--- config.mk ---
export PLATFORM = asap7
export DESIGN_NAME = mem_wb_elastic
export DESIGN_NICKNAME = d
export VERILOG_FILES = /design/src/rtl/mem_wb_elastic.sv
export SDC_FILE = /design/constraint.sdc
export NUM_CORES = 1
export LEC_CHECK = 0
export ABC_CLOCK_PERIOD_IN_PS = 340
export BUFFER_PORTS_ARGS = -buffer_cell BUFx2_ASAP7_75t_R
export CORE_ASPECT_RATIO = 1.1
export CORE_UTILIZATION = 55
export CORNER = BC
export DETAILED_ROUTE_END_ITERATION = 8
export PLACE_DENSITY_LB_ADDON = 0.25
export SETUP_SLACK_MARGIN = 40.0
export SYNTH_ARGS = -nofsm -noshare
export SYNTH_HDL_FRONTEND = slang
export SYNTH_SLANG_ARGS = --single-unit
--- constraint.sdc ---
# times in ps, capacitances in fF
create_clock -name clk -period 340 [get_ports clk]
set_clock_uncertainty 5 [all_clocks]
set_input_delay 17 -clock clk [delete_from_list [all_inputs] [get_ports clk]]
set_output_delay 17 -clock clk [all_outputs]
set_load 10 [all_outputs]
--- src/rtl/mem_wb_elastic.sv ---
// rtl/mem_wb_elastic.sv - MEM/WB two-entry elastic stage with flush, x0 suppression and stall counter
module mem_wb_elastic #(
   parameter int DATA_W      = 64,
   parameter int RD_W        = 5,
   parameter int CNT_W       = 16,
   parameter int SUPPRESS_X0 = 1
) (
   input  logic              clk,
   input  logic              reset_n,
   input  logic              flush,
   input  logic              in_valid,
   output logic              in_ready,
   input  logic [RD_W-1:0]   in_rd,
   input  logic [DATA_W-1:0] in_alu,
   input  logic [DATA_W-1:0] in_rdata,
   input  logic              in_regwrite,
   input  logic              in_memtoreg,
   output logic              out_valid,
   input  logic              out_ready,
   output logic [RD_W-1:0]   out_rd,
   output logic [DATA_W-1:0] out_alu,
   output logic [DATA_W-1:0] out_rdata,
   output logic              out_regwrite,
   output logic              out_memtoreg,
   output logic [DATA_W-1:0] out_wb_data,
   output logic [1:0]        occupancy,
   output logic [CNT_W-1:0]  stall_cnt
);

   logic              h_valid, s_valid;
   logic [RD_W-1:0]   h_rd, s_rd;
   logic [DATA_W-1:0] h_alu, s_alu, h_rdata, s_rdata;
   logic              h_regwrite, s_regwrite, h_memtoreg, s_memtoreg;

   logic accept, pop, cap_regwrite;

   // in_ready depends only on the skid slot, so there is no out_ready -> in_ready path
   assign in_ready     = !s_valid;
   assign accept       = in_valid & in_ready;
   assign pop          = h_valid & out_ready;
   assign cap_regwrite = in_regwrite & ((SUPPRESS_X0 == 0) || (in_rd != '0));

   always_ff @(posedge clk or negedge reset_n) begin
      if (!reset_n) begin
         h_valid    <= 1'b0;
         h_rd       <= '0;
         h_alu      <= '0;
         h_rdata    <= '0;
         h_regwrite <= 1'b0;
         h_memtoreg <= 1'b0;
         s_valid    <= 1'b0;
         s_rd       <= '0;
         s_alu      <= '0;
         s_rdata    <= '0;
         s_regwrite <= 1'b0;
         s_memtoreg <= 1'b0;
      end else if (flush) begin
         h_valid    <= 1'b0;
         h_regwrite <= 1'b0;
         h_memtoreg <= 1'b0;
         s_valid    <= 1'b0;
         s_regwrite <= 1'b0;
         s_memtoreg <= 1'b0;
      end else if (s_valid) begin
         if (pop) begin
            h_rd       <= s_rd;
            h_alu      <= s_alu;
            h_rdata    <= s_rdata;
            h_regwrite <= s_regwrite;
            h_memtoreg <= s_memtoreg;
            s_valid    <= 1'b0;
         end
      end else if (h_valid && accept && !pop) begin
         s_valid    <= 1'b1;
         s_rd       <= in_rd;
         s_alu      <= in_alu;
         s_rdata    <= in_rdata;
         s_regwrite <= cap_regwrite;
         s_memtoreg <= in_memtoreg;
      end else if (accept) begin
         // EMPTY, or ONE with a simultaneous pop: the new beat becomes the head
         h_valid    <= 1'b1;
         h_rd       <= in_rd;
         h_alu      <= in_alu;
         h_rdata    <= in_rdata;
         h_regwrite <= cap_regwrite;
         h_memtoreg <= in_memtoreg;
      end else if (pop) begin
         h_valid <= 1'b0;
      end
   end

   always_ff @(posedge clk or negedge reset_n) begin
      if (!reset_n) begin
         stall_cnt <= '0;
      end else if (h_valid && !out_ready && (stall_cnt != {CNT_W{1'b1}})) begin
         stall_cnt <= stall_cnt + CNT_W'(1);
      end
   end

   assign out_valid    = h_valid;
   assign out_rd       = h_rd;
   assign out_alu      = h_alu;
   assign out_rdata    = h_rdata;
   assign out_regwrite = h_regwrite & h_valid;
   assign out_memtoreg = h_memtoreg;
   assign out_wb_data  = h_memtoreg ? h_rdata : h_alu;
   assign occupancy    = {1'b0, h_valid} + {1'b0, s_valid};

endmodule

==> results of run 1 <==
[worst min path at each step]
stage	start	to	slack, ps	cells past startpoint
3_3_place_gp	flush	out_valid$_DFFE_PN0P_	23	2
3_5_place_dp	flush	out_valid$_DFFE_PN0P_	23	2
2_1_floorplan	reset_n	h_regwrite$_DFFE_PN0P_	-5	0
4_1_cts	in_regwrite	s_regwrite$_DFFE_PN0P_	-31	3
5_1_grt	in_rdata[37]	s_rdata[37]$_DFFE_PN0P_	0.08	6
6_report	in_alu[62]	out_alu[62]$_DFFE_PN0P_	4	6
[worst reg2reg max path: stages, from the launching register on]
cell and delay, ps:
DFFASRHQNx1 64, OR2x6 32, OR3x4 61, BUFx3 67, NAND2x1 21, OA21x2 17, BUFx2 13
[metrics by stage]
stage / total power, W / setup WS [ps]
6_report: 0.005490 / 46.12
5_1_grt: 0.005612 / 43.29
4_1_cts: 0.005416 / 58.13
3_5_place_dp: 0.004082 / 74.76
3_3_place_gp: 0.004061 / 78.54
2_1_floorplan: 0.003670 / 118.6
[cells in the final DEF, fill, tap and decap left out]
| cell | netlist | layout |
|---|---|---|
| XNOR2x1 | 3 | 3 |
| BUFx5 | 0 | 1 |
| AOI21x1 | 4 | 4 |
| OR5x1 | 2 | 2 |
| OR2x6 | 1 | 1 |
| NOR3x1 | 1 | 1 |
| INVx3 | 0 | 1 |
| DFFASRHQNx1 | 288 | 288 |
| BUFx4 | 0 | 5 |
| AO21x1 | 137 | 137 |
| OA21x2 | 334 | 334 |
| TIEHIx1 | 1 | 288 |
| OR3x1 | 5 | 4 |
| BUFx4f | 3 | 1 |
| BUFx12 | 0 | 2 |
| XOR2x2 | 1 | 1 |
| AND3x1 | 3 | 3 |
| OR2x2 | 2 | 2 |
| BUFx8 | 0 | 40 |
| BUFx3 | 27 | 27 |
| INVx1 | 156 | 156 |
| NOR2x1 | 143 | 143 |
| OA211x2 | 5 | 5 |
| OAI21x1 | 1 | 1 |
| AND4x1 | 1 | 1 |
| AO221x2 | 0 | 1 |
| AND2x2 | 1 | 1 |
| OR3x4 | 0 | 1 |
| BUFx6f | 6 | 16 |
| BUFx2 | 48 | 936 |
| NAND2x1 | 336 | 336 |
| XNOR2x2 | 7 | 7 |
| OR4x1 | 8 | 8 |
[logic make-up after synthesis]
logic type	count (synthesis)	share of synthesized area, %
buffers and inverters	262	8.848
xor gates and xnor gates	11	0.8127
other	1	0.01966
DFF	288	49.08
AOI/OAI and AO/OA	482	21.30
and+or+nand+nor	503	19.94
[area by class of cell]
type / count / share of cell area [%]
sequential: 288 / 35.46
multi-input combinational: 996 / 30.40
timing repair buffer: 969 / 23.48
tie: 288 / 4.091
clock buffer: 59 / 2.874
inverter: 156 / 2.216
tap: 154 / 1.458
clock inverter: 1 / 0.02368
[sequential cells by signal, summed over array words and instances (netlist names), 5 cells and up]
register   flops
out_rdata     64
out_rd         5
s_alu         64
s_rd           5
stall_cnt     16
s_rdata       64
out_alu       64
[routing by layer]
layer / up-vias / routed length (um) / GRT usage (%)
M1: 7001 / - / -
M2: 10310 / 1814 / 28.96
M3: 1532 / 3024 / 27.08
M4: 249 / 697 / 3.787
M5: 2 / 225 / 3.235
M6: 2 / 0 / 0
M7: - / 3 / 0.06899
[power groups by stage]
stage                     Clock [W]  Sequential, W  Combinational, W
after detailed placement          0        0.00194           0.00214
final                       0.00111        0.00193           0.00245
after global routing        0.00115        0.00194           0.00252
after CTS                   0.00111        0.00192           0.00239
after global placement            0        0.00194           0.00212
after floorplan                   0        0.00190           0.00177
[what timing repair did]
action | 4_1_cts | 5_1_grt
endpoints found under the hold margin | 334 | 172
gates cloned | 0 | 0
setup endpoints to repair | 9 | 2
hold buffers | 470 | 97
pin swaps | 0 | 0
setup buffers | 3 | 0
gates resized for setup | 0 | 1
==> impl_results.md, run 1 <==
* Final Max Tran Viols at 0
* RSZ-0062 raised after global routing: yes
* CP required at 391 ps
* Clock transition at the registers of the reported paths at 13 ps
* PD cells at 17830 nW/um^2
* Crit path from: out_valid$_DFFE_PN0P_
* Ports at between 300 and 400
* Combined area of the multi-input logic cells at 93.60 sq um
* First-pass GRT wire length at roughly 8400 um
* Initial drt markers at approximately 350
* Combinational fraction of design power at 44.6%
* Vias per cell at 6.559
* Synth top area share at between 40% and 50%
* Synth cell count leaders: 336 x NAND2x1, 334 x OA21x2, 288 x DFFASRHQNx1, 156 x INVx1, 143 x NOR2x1
* Crit Path Class: flip-flop to flip-flop
* Area of the core at 397.4 sq um
* ANT nets after route at 0
* Final wirelength at 5765 um
* Crit path DAT at 345 ps
* Least-Margin Pin Slew at 243.2 ps
* Final Cell Area at around 310 sq um
* Slew Limit Headroom at 23.99%
* Fin Setup TNS at 0 ps
* CP cell instances: OR2x6 -> OR3x4 -> BUFx3 -> NAND2x1 -> OA21x2 -> BUFx2
* Total number of H-tree levels at 2
* Fin util at 77.47%
* Tmin final at 293.9 ps
* Diodes inserted at 0
* Chip Width at 21.18 um
* CP startpoint kind: flip-flop
* Starting Density at 55.97%
* Port-buffer cells at roughly 360
* Die Area at 489.0 sq um
* CTS root buf: BUFx4
* Total global-route track usage at roughly 13%
* Largest stage delay, worst path at 64 ps
* Setup slack, reg-to-reg at approximately 46 ps
* Register area at 109.2 sq um
* Clock power share at 20.2%
* Grt ovf at 0
* Inst Count DP at between 2000 and 2500
* Worst-path fanout max at 46
* Routability Congestion at 0.5855
* Tcrit/Tclk final at 86.44%
* Worst hold slack at 4.222 ps
* FILL cells at 1631
* Worst setup EP type: flip-flop
* Clock buffer depth at 3
* Register area share after synthesis at 49.08%
* Yosys top cell by area: DFFASRHQNx1
* Synth Instances at 1547
* Max-Cap Viols at 0
* Fin. Hold Viols at 0
* Worst setup path end: s_alu[63]$_DFFE_PN0P_
* Status: finished, final reports clean
* Die Height at 23.09 um
* First-pass detailed-route iteration total at 4
* Vias in the first global route at 17260
* HP Class: primary input to flip-flop
* Reg power frac at 35.2%
* Setup violations, final at 0
* Most numerous cell in the Yosys netlist: NAND2x1
* Synthesized flop and latch total at between 200 and 300
* Max frequency at 3.403 GHz
* Row count at 77
* Yosys warns at 1
* R2R depth at 6
* Psw at 0.002197 W
* Final #Nets at 2873
* Switching part of the total at between 40% and 50%
* Ratio of cells with drive above 1 in the final layout at 50.13%
* Cell Int Power at 0.003293 W
* Crit-path slowest cell: DFFASRHQNx1
* Mapped cell area at 222.4 sq um
* Reg2reg end: s_alu[63]$_DFFE_PN0P_
* Static Leakage at between 150 and 200 nW
* Dominant synthesized flop cell: DFFASRHQNx1
* Synthesized area per cell at between 0.1 and 0.15 sq um
* CTS buffer count at 34
* Family with the most delay on the worst path: simple AND/OR/NAND/NOR gates
* TritonCTS clock tree: built
* Num Clock Sinks at 288
* Worst IR Drop VDD at 0.006545 V
* R2R Path Start: out_valid$_DFFE_PN0P_
* Wire per inst at 1.980 um
* Non-filler cells, final at 2911
* Netlist cell types at 28
* DRC viols at 0
* Layout Area Growth over Synthesis at 38.41%
* Via count at 19090
* Synth async-reset ratio at 100.0%
* WP buf/inv at 2
* Clock Latency Late Sink at 71 ps
* Largest net degree at the start of global routing at 105
* Dpl hpwl at 3461 um
* Top post-synthesis cells by area: DFFASRHQNx1 49%, OA21x2 15%, NAND2x1 13%, NOR2x1 5.6%, AO21x1 5.4%
* Levels on crit path at 6
* Dpl cell area at about 260 sq um
(Power assumes the default switching activity.)
==> run 2, diff against run 1 <==
- CTS_BUF_LIST: default -> BUFx8_ASAP7_75t_R
==> impl_results.md, run 2 (synthesized netlist as in run 1, its figures left out) <==
* Final wirelength at 5366 um
* Port-buffer cells at 358
* Worst setup EP type: flip-flop
* ANT nets after route at 0
* Wire per inst at about 1.9 um
* Grt ovf at 0
* Place WS at ~75 ps
* R2R depth at 6
* WL M2 at 1758 um
* Max frequency at around 3.4 GHz
* CP required at 382 ps
* Initial drt markers at about 330
* Register area at 109.2 sq um
* TritonCTS clock tree: built
* CP startpoint kind: flip-flop
* RSZ-0062 raised after global routing: no
* Worst hold slack at just over 2 ps
* Most frequent cells in the layout: 848 x BUFx2, 336 x NAND2x1, 334 x OA21x2
* Ratio of cells with drive above 1 in the final layout at 48.27%
* Ports at 359
* Layout Area Growth over Synthesis at 35.76%
* Static Leakage at 157.1 nW
* Final Power at 0.005414 W
* Most common cell after layout, fill and taps aside: BUFx2
* Total number of H-tree levels at 2
* CTS buffer count at 34
* Max-Cap Viols at 0
* Tmin final at 293.6 ps
* Fin. Hold Viols at 0
* Worst-path fanout max at 46
* Fin Setup TNS at 0 ps
* Vias in the first global route at between 15000 and 20000
* Vias per cell at roughly 6.5
* Diodes inserted at 0
* Row count at a little under 80
* Die Area at 489.0 sq um
* Wire length on M3 at 2722 um
* Final Max Tran Viols at 0
* Via count at 18380
* R2R Path Start: out_valid$_DFFE_PN0P_
* Area of the core at 397.4 sq um
* PD cells at around 18000 nW/um^2
* Routability Congestion at 0.5855
* Clock buffer depth at 3
* First-pass detailed-route iteration total at 4
* Starting Density at between 50 and 60%
* Clock Latency Late Sink at 61 ps
* Total global-route track usage at between 10 and 15%
* Clock transition at the registers of the reported paths at approximately 13 ps
* Slew Limit Headroom at 26.75%
* Crit Path Class: flip-flop to flip-flop
* Status: finished, final reports clean
* Chip Width at approximately 21 um
* Tcrit/Tclk final at 86.36%
* Dpl hpwl at 3461 um
* Worst IR Drop VDD at between 0.006 and 0.007 V
* Num Clock Sinks at roughly 290
* Least-Margin Pin Slew at 234.4 ps
* DRC viols at 0
* Final Worst Setup Slack at between 40 and 50 ps
* CTS root buf: BUFx8
* Die Height at 23.09 um
* Setup violations, final at 0
* Inst Count DP at 2281
* FILL cells at 1767
* First-pass GRT wire length at 8434 um
* HP Class: primary input to asynchronous set/reset pin
* Non-filler cells, final at about 2800
* Combined area of the multi-input logic cells at 93.60 sq um
* Final #Nets at 2797
* M4 WL post-DR at roughly 680 um
* Setup slack, reg-to-reg at 46 ps
* Crit path DAT at 336 ps
* Reg2reg end: s_rdata[1]$_DFFE_PN0P_
* Largest net degree at the start of global routing at 105
-- run 2: cell types whose count changed in the layout (fill, tap and decap cells not counted), sizes merged --
cell,previous run,this run
BUF,1028,938
INV,157,171
-- run 2: worst max path at each step --
stage	from	to	slack [ps]	cells past startpoint
detailed placement	out_valid$_DFFE_PN0P_	s_rdata[58]$_DFFE_PN0P_	75	5
floorplan	s_valid$_DFF_PN0_	out_rd[1]$_DFFE_PN0P_	119	6
global route	out_valid$_DFFE_PN0P_	s_alu[0]$_DFFE_PN0P_	45	6
CTS	out_memtoreg$_DFFE_PN0P_	out_wb_data[27]	46	4
global placement	out_valid$_DFFE_PN0P_	s_rdata[56]$_DFFE_PN0P_	79	5
finish	out_valid$_DFFE_PN0P_	s_rdata[1]$_DFFE_PN0P_	46	6
-- run 2: layout make-up --
type / count / area share, %
Inverter: 156 / 2.259
Tap cell: 154 / 1.487
Clock inverter: 15 / 0.2366
Tie cell: 288 / 4.171
Clock buffer: 45 / 2.607
Multi-Input combinational cell: 996 / 30.99
Timing Repair Buffer: 893 / 22.09
Sequential cell: 288 / 36.15
-- run 2: critical path, cell delays in order, from the launching register on --
cell and delay, ps:
DFFASRHQNx1 63, OR2x6 32, OR3x4 60, BUFx6f 36, NAND2x1 18, OA21x2 18
BUFx2 13
-- run 2: layer usage --
metal / GRT usage, % / share of wire, % / up-vias
M2: 28.87 / 33 / 9878
M6: 0 / 0 / 2
M4: 3.953 / 13 / 232
M1: - / - / 6849
M5: 3.367 / 3.8 / 2
M7: 0.06899 / 0.056 / -
M3: 26.91 / 51 / 1413
-- run 2: power by group --
part | internal (W) | total [W] | switching, W | leakage [nW]
Combinational | 0.00102 | 0.00242 | 0.00140 | 114
Sequential | 0.00161 | 0.00193 | 0.000314 | 35.6
Clock | 0.000606 | 0.00107 | 0.000464 | 7.16
-- run 2: metrics by stage --
stage | cell area, sq um | utilization, %
2_1_floorplan | 235.0 | -
3_3_place_gp | 257.3 | 64.74
3_5_place_dp | 257.3 | 64.74
4_1_cts | 300.1 | 75.50
5_1_grt | 302.0 | 75.99
6_report | 302.0 | 75.99
-- run 2: what timing repair did --
item	in CTS	in global routing
setup endpoints to repair	0	9
gates resized for setup	0	0
setup buffers	0	3
endpoints found under the hold margin	324	20
hold buffers	469	22
==> run 3, diff against run 2 <==
- CELL_PAD_IN_SITES_DETAIL_PLACEMENT: default -> 1
- CELL_PAD_IN_SITES_GLOBAL_PLACEMENT: default -> 1
- CORE_UTILIZATION: 55 -> 49
==> impl_results.md, run 3 (synthesized netlist as in run 1, its figures left out) <==
* ANT nets after route at 0
* Total number of H-tree levels at 2
* Wire length on M3 at about 4000 um
* Fin. Hold Viols at 0
* Most common cell after layout, fill and taps aside: BUFx2
* Top sig layer: M5
* Grt ovf at 0
* RSZ-0062 raised after global routing: no
* Static Leakage at between 150 and 200 nW
* Clock Latency Late Sink at 62 ps
* Largest stage delay, worst path at 59 ps
* Wire per inst at between 2 and 3 um
* Largest net degree at the start of global routing at 271
* Crit Path Class: flip-flop to flip-flop
* Family with the most delay on the worst path: buffers and inverters
* First-pass GRT wire length at around 11000 um
* First-pass detailed-route iteration total at 4
* Diodes inserted at 0
* Max frequency at approximately 3.4 GHz
* CP required at 391 ps
* Die Height at 24.35 um
* Final Power at 0.005546 W
* Layout Area Growth over Synthesis at 35.90%
* Fin Setup TNS at 0 ps
* Tmin final at 297.8 ps
* R2R depth at 4
* Ratio of cells with drive above 1 in the final layout at between 40 and 50%
* Row count at 82
* Worst IR Drop VDD at 0.009158 V
* Chip Width at around 22 um
* M4 WL post-DR at 807 um
* Levels on crit path at 4
* CP cell instances: BUFx24 -> BUFx24 -> AO21x1 -> OA21x2
* Status: finished, final reports clean
* Port-buffer cells at 358
* WP buf/inv at 2
* CTS buffer count at 34
* CTS root buf: BUFx8
* Least-Margin Pin Slew at 233.5 ps
* CP startpoint kind: flip-flop
* DRC viols at 0
* Worst-path fanout max at between 100 and 150
* Worst setup EP type: flip-flop
* PD cells at 18350 nW/um^2
* Starting Density at 49.62%
* Ports at between 300 and 400
* HP Class: primary input to flip-flop
* Final Max Tran Viols at 0
* Initial drt markers at 458
* Most frequent cells in the layout: 840 x BUFx2, 336 x NAND2x1, 334 x OA21x2
* Area of the core at 448.3 sq um
* TritonCTS clock tree: built
* Vias in the first global route at 18860
* Num Clock Sinks at 288
* Clock transition at the registers of the reported paths at 13 ps
* Total global-route track usage at 15.05%
* Fin util at roughly 67%
* Crit path DAT at 349 ps
* Die Area at 543.3 sq um
* Final wirelength at roughly 7400 um
* WL M2 at around 2300 um
* Via count at 19630
* Vias per cell at ~6.9
* Place WS at 88.35 ps
* Clock buffer depth at 3
* Hold Crit Depth at 5
* Most used cell, CP: BUFx24
* Slew Limit Headroom at 27.02%
* Crit-path slowest cell: DFFASRHQNx1
* Setup violations, final at 0
* Dpl hpwl at ~3800 um
* Final Worst Setup Slack at 42.17 ps
* Routability Congestion at 0.5649
* Tcrit/Tclk final at between 80% and 90%
* Final #Nets at 2785
* Max-Cap Viols at 0
-- run 3: cell count changes in the layout (fill, tap and decap cells not counted), sizes merged --
| cell | previous run | this run |
|---|---|---|
| INV | 171 | 162 |
| BUF | 938 | 929 |
-- run 3: area by class of cell --
cell class,instances,area (sq um)
Tap cell,164,4.782
Sequential cell,288,109.2
Fill cell,3661,146.0
Tie cell,288,12.60
Multi-Input combinational cell,996,93.78
Inverter,156,6.823
Clock inverter,6,0.2916
Timing Repair Buffer,881,66.46
Clock buffer,48,8.398
-- run 3: metrics by stage --
step	cell area (sq um)	instances	hold WS, ps
after global placement	257.1	2283	22.99
final	302.3	2827	1.108
after detailed placement	257.1	2283	23.27
after floorplan	235.0	1834	-4.904
after global routing	302.3	2827	-0.2813
after CTS	300.0	2805	-21.85
-- run 3: path summary, 6_finish.rpt --
| check | startpoint | slack (ps) | to |
|---|---|---|---|
| max | s_valid$_DFF_PN0_ | 42 | out_rdata[22]$_DFFE_PN0P_ |
| min | in_alu[49] | 1 | s_alu[49]$_DFFE_PN0P_ |
| max reg2reg | s_valid$_DFF_PN0_ | 42 | out_rdata[22]$_DFFE_PN0P_ |
| min reg2reg | stall_cnt[14]$_DFFE_PN0P_ | 40 | stall_cnt[15]$_DFFE_PN0P_ |
| max in group asynchronous | reset_n | 264 | out_alu[19]$_DFFE_PN0P_ |
| min in group asynchronous | reset_n | 14 | out_alu[34]$_DFFE_PN0P_ |
-- run 3: layer usage --
layer | global-route usage, % | up-vias
M1 | - | 6818
M2 | 31.39 | 10890
M3 | 34.60 | 1654
M4 | 3.685 | 274
M5 | 3.208 | 0
M6 | 0 | 0
M7 | 0 | -
-- run 3: where the power goes --
group	total [W]	internal [W]	leakage, nW	switching, W
Combinational	0.00248	0.00102	115	0.00147
Sequential	0.00195	0.00161	35.6	0.000337
Clock	0.00111	0.000639	7.44	0.000472
-- run 3: worst min-delay path, stage by stage --
cell,delay [ps]
BUFx2,10
BUFx2,12
BUFx2,13
OA21x2,16
BUFx2,12
-- run 3: timing repair --
action	in CTS	in global routing
hold buffers	468	16
endpoints found under the hold margin	351	16
setup endpoints to repair	0	22
setup buffers	0	5
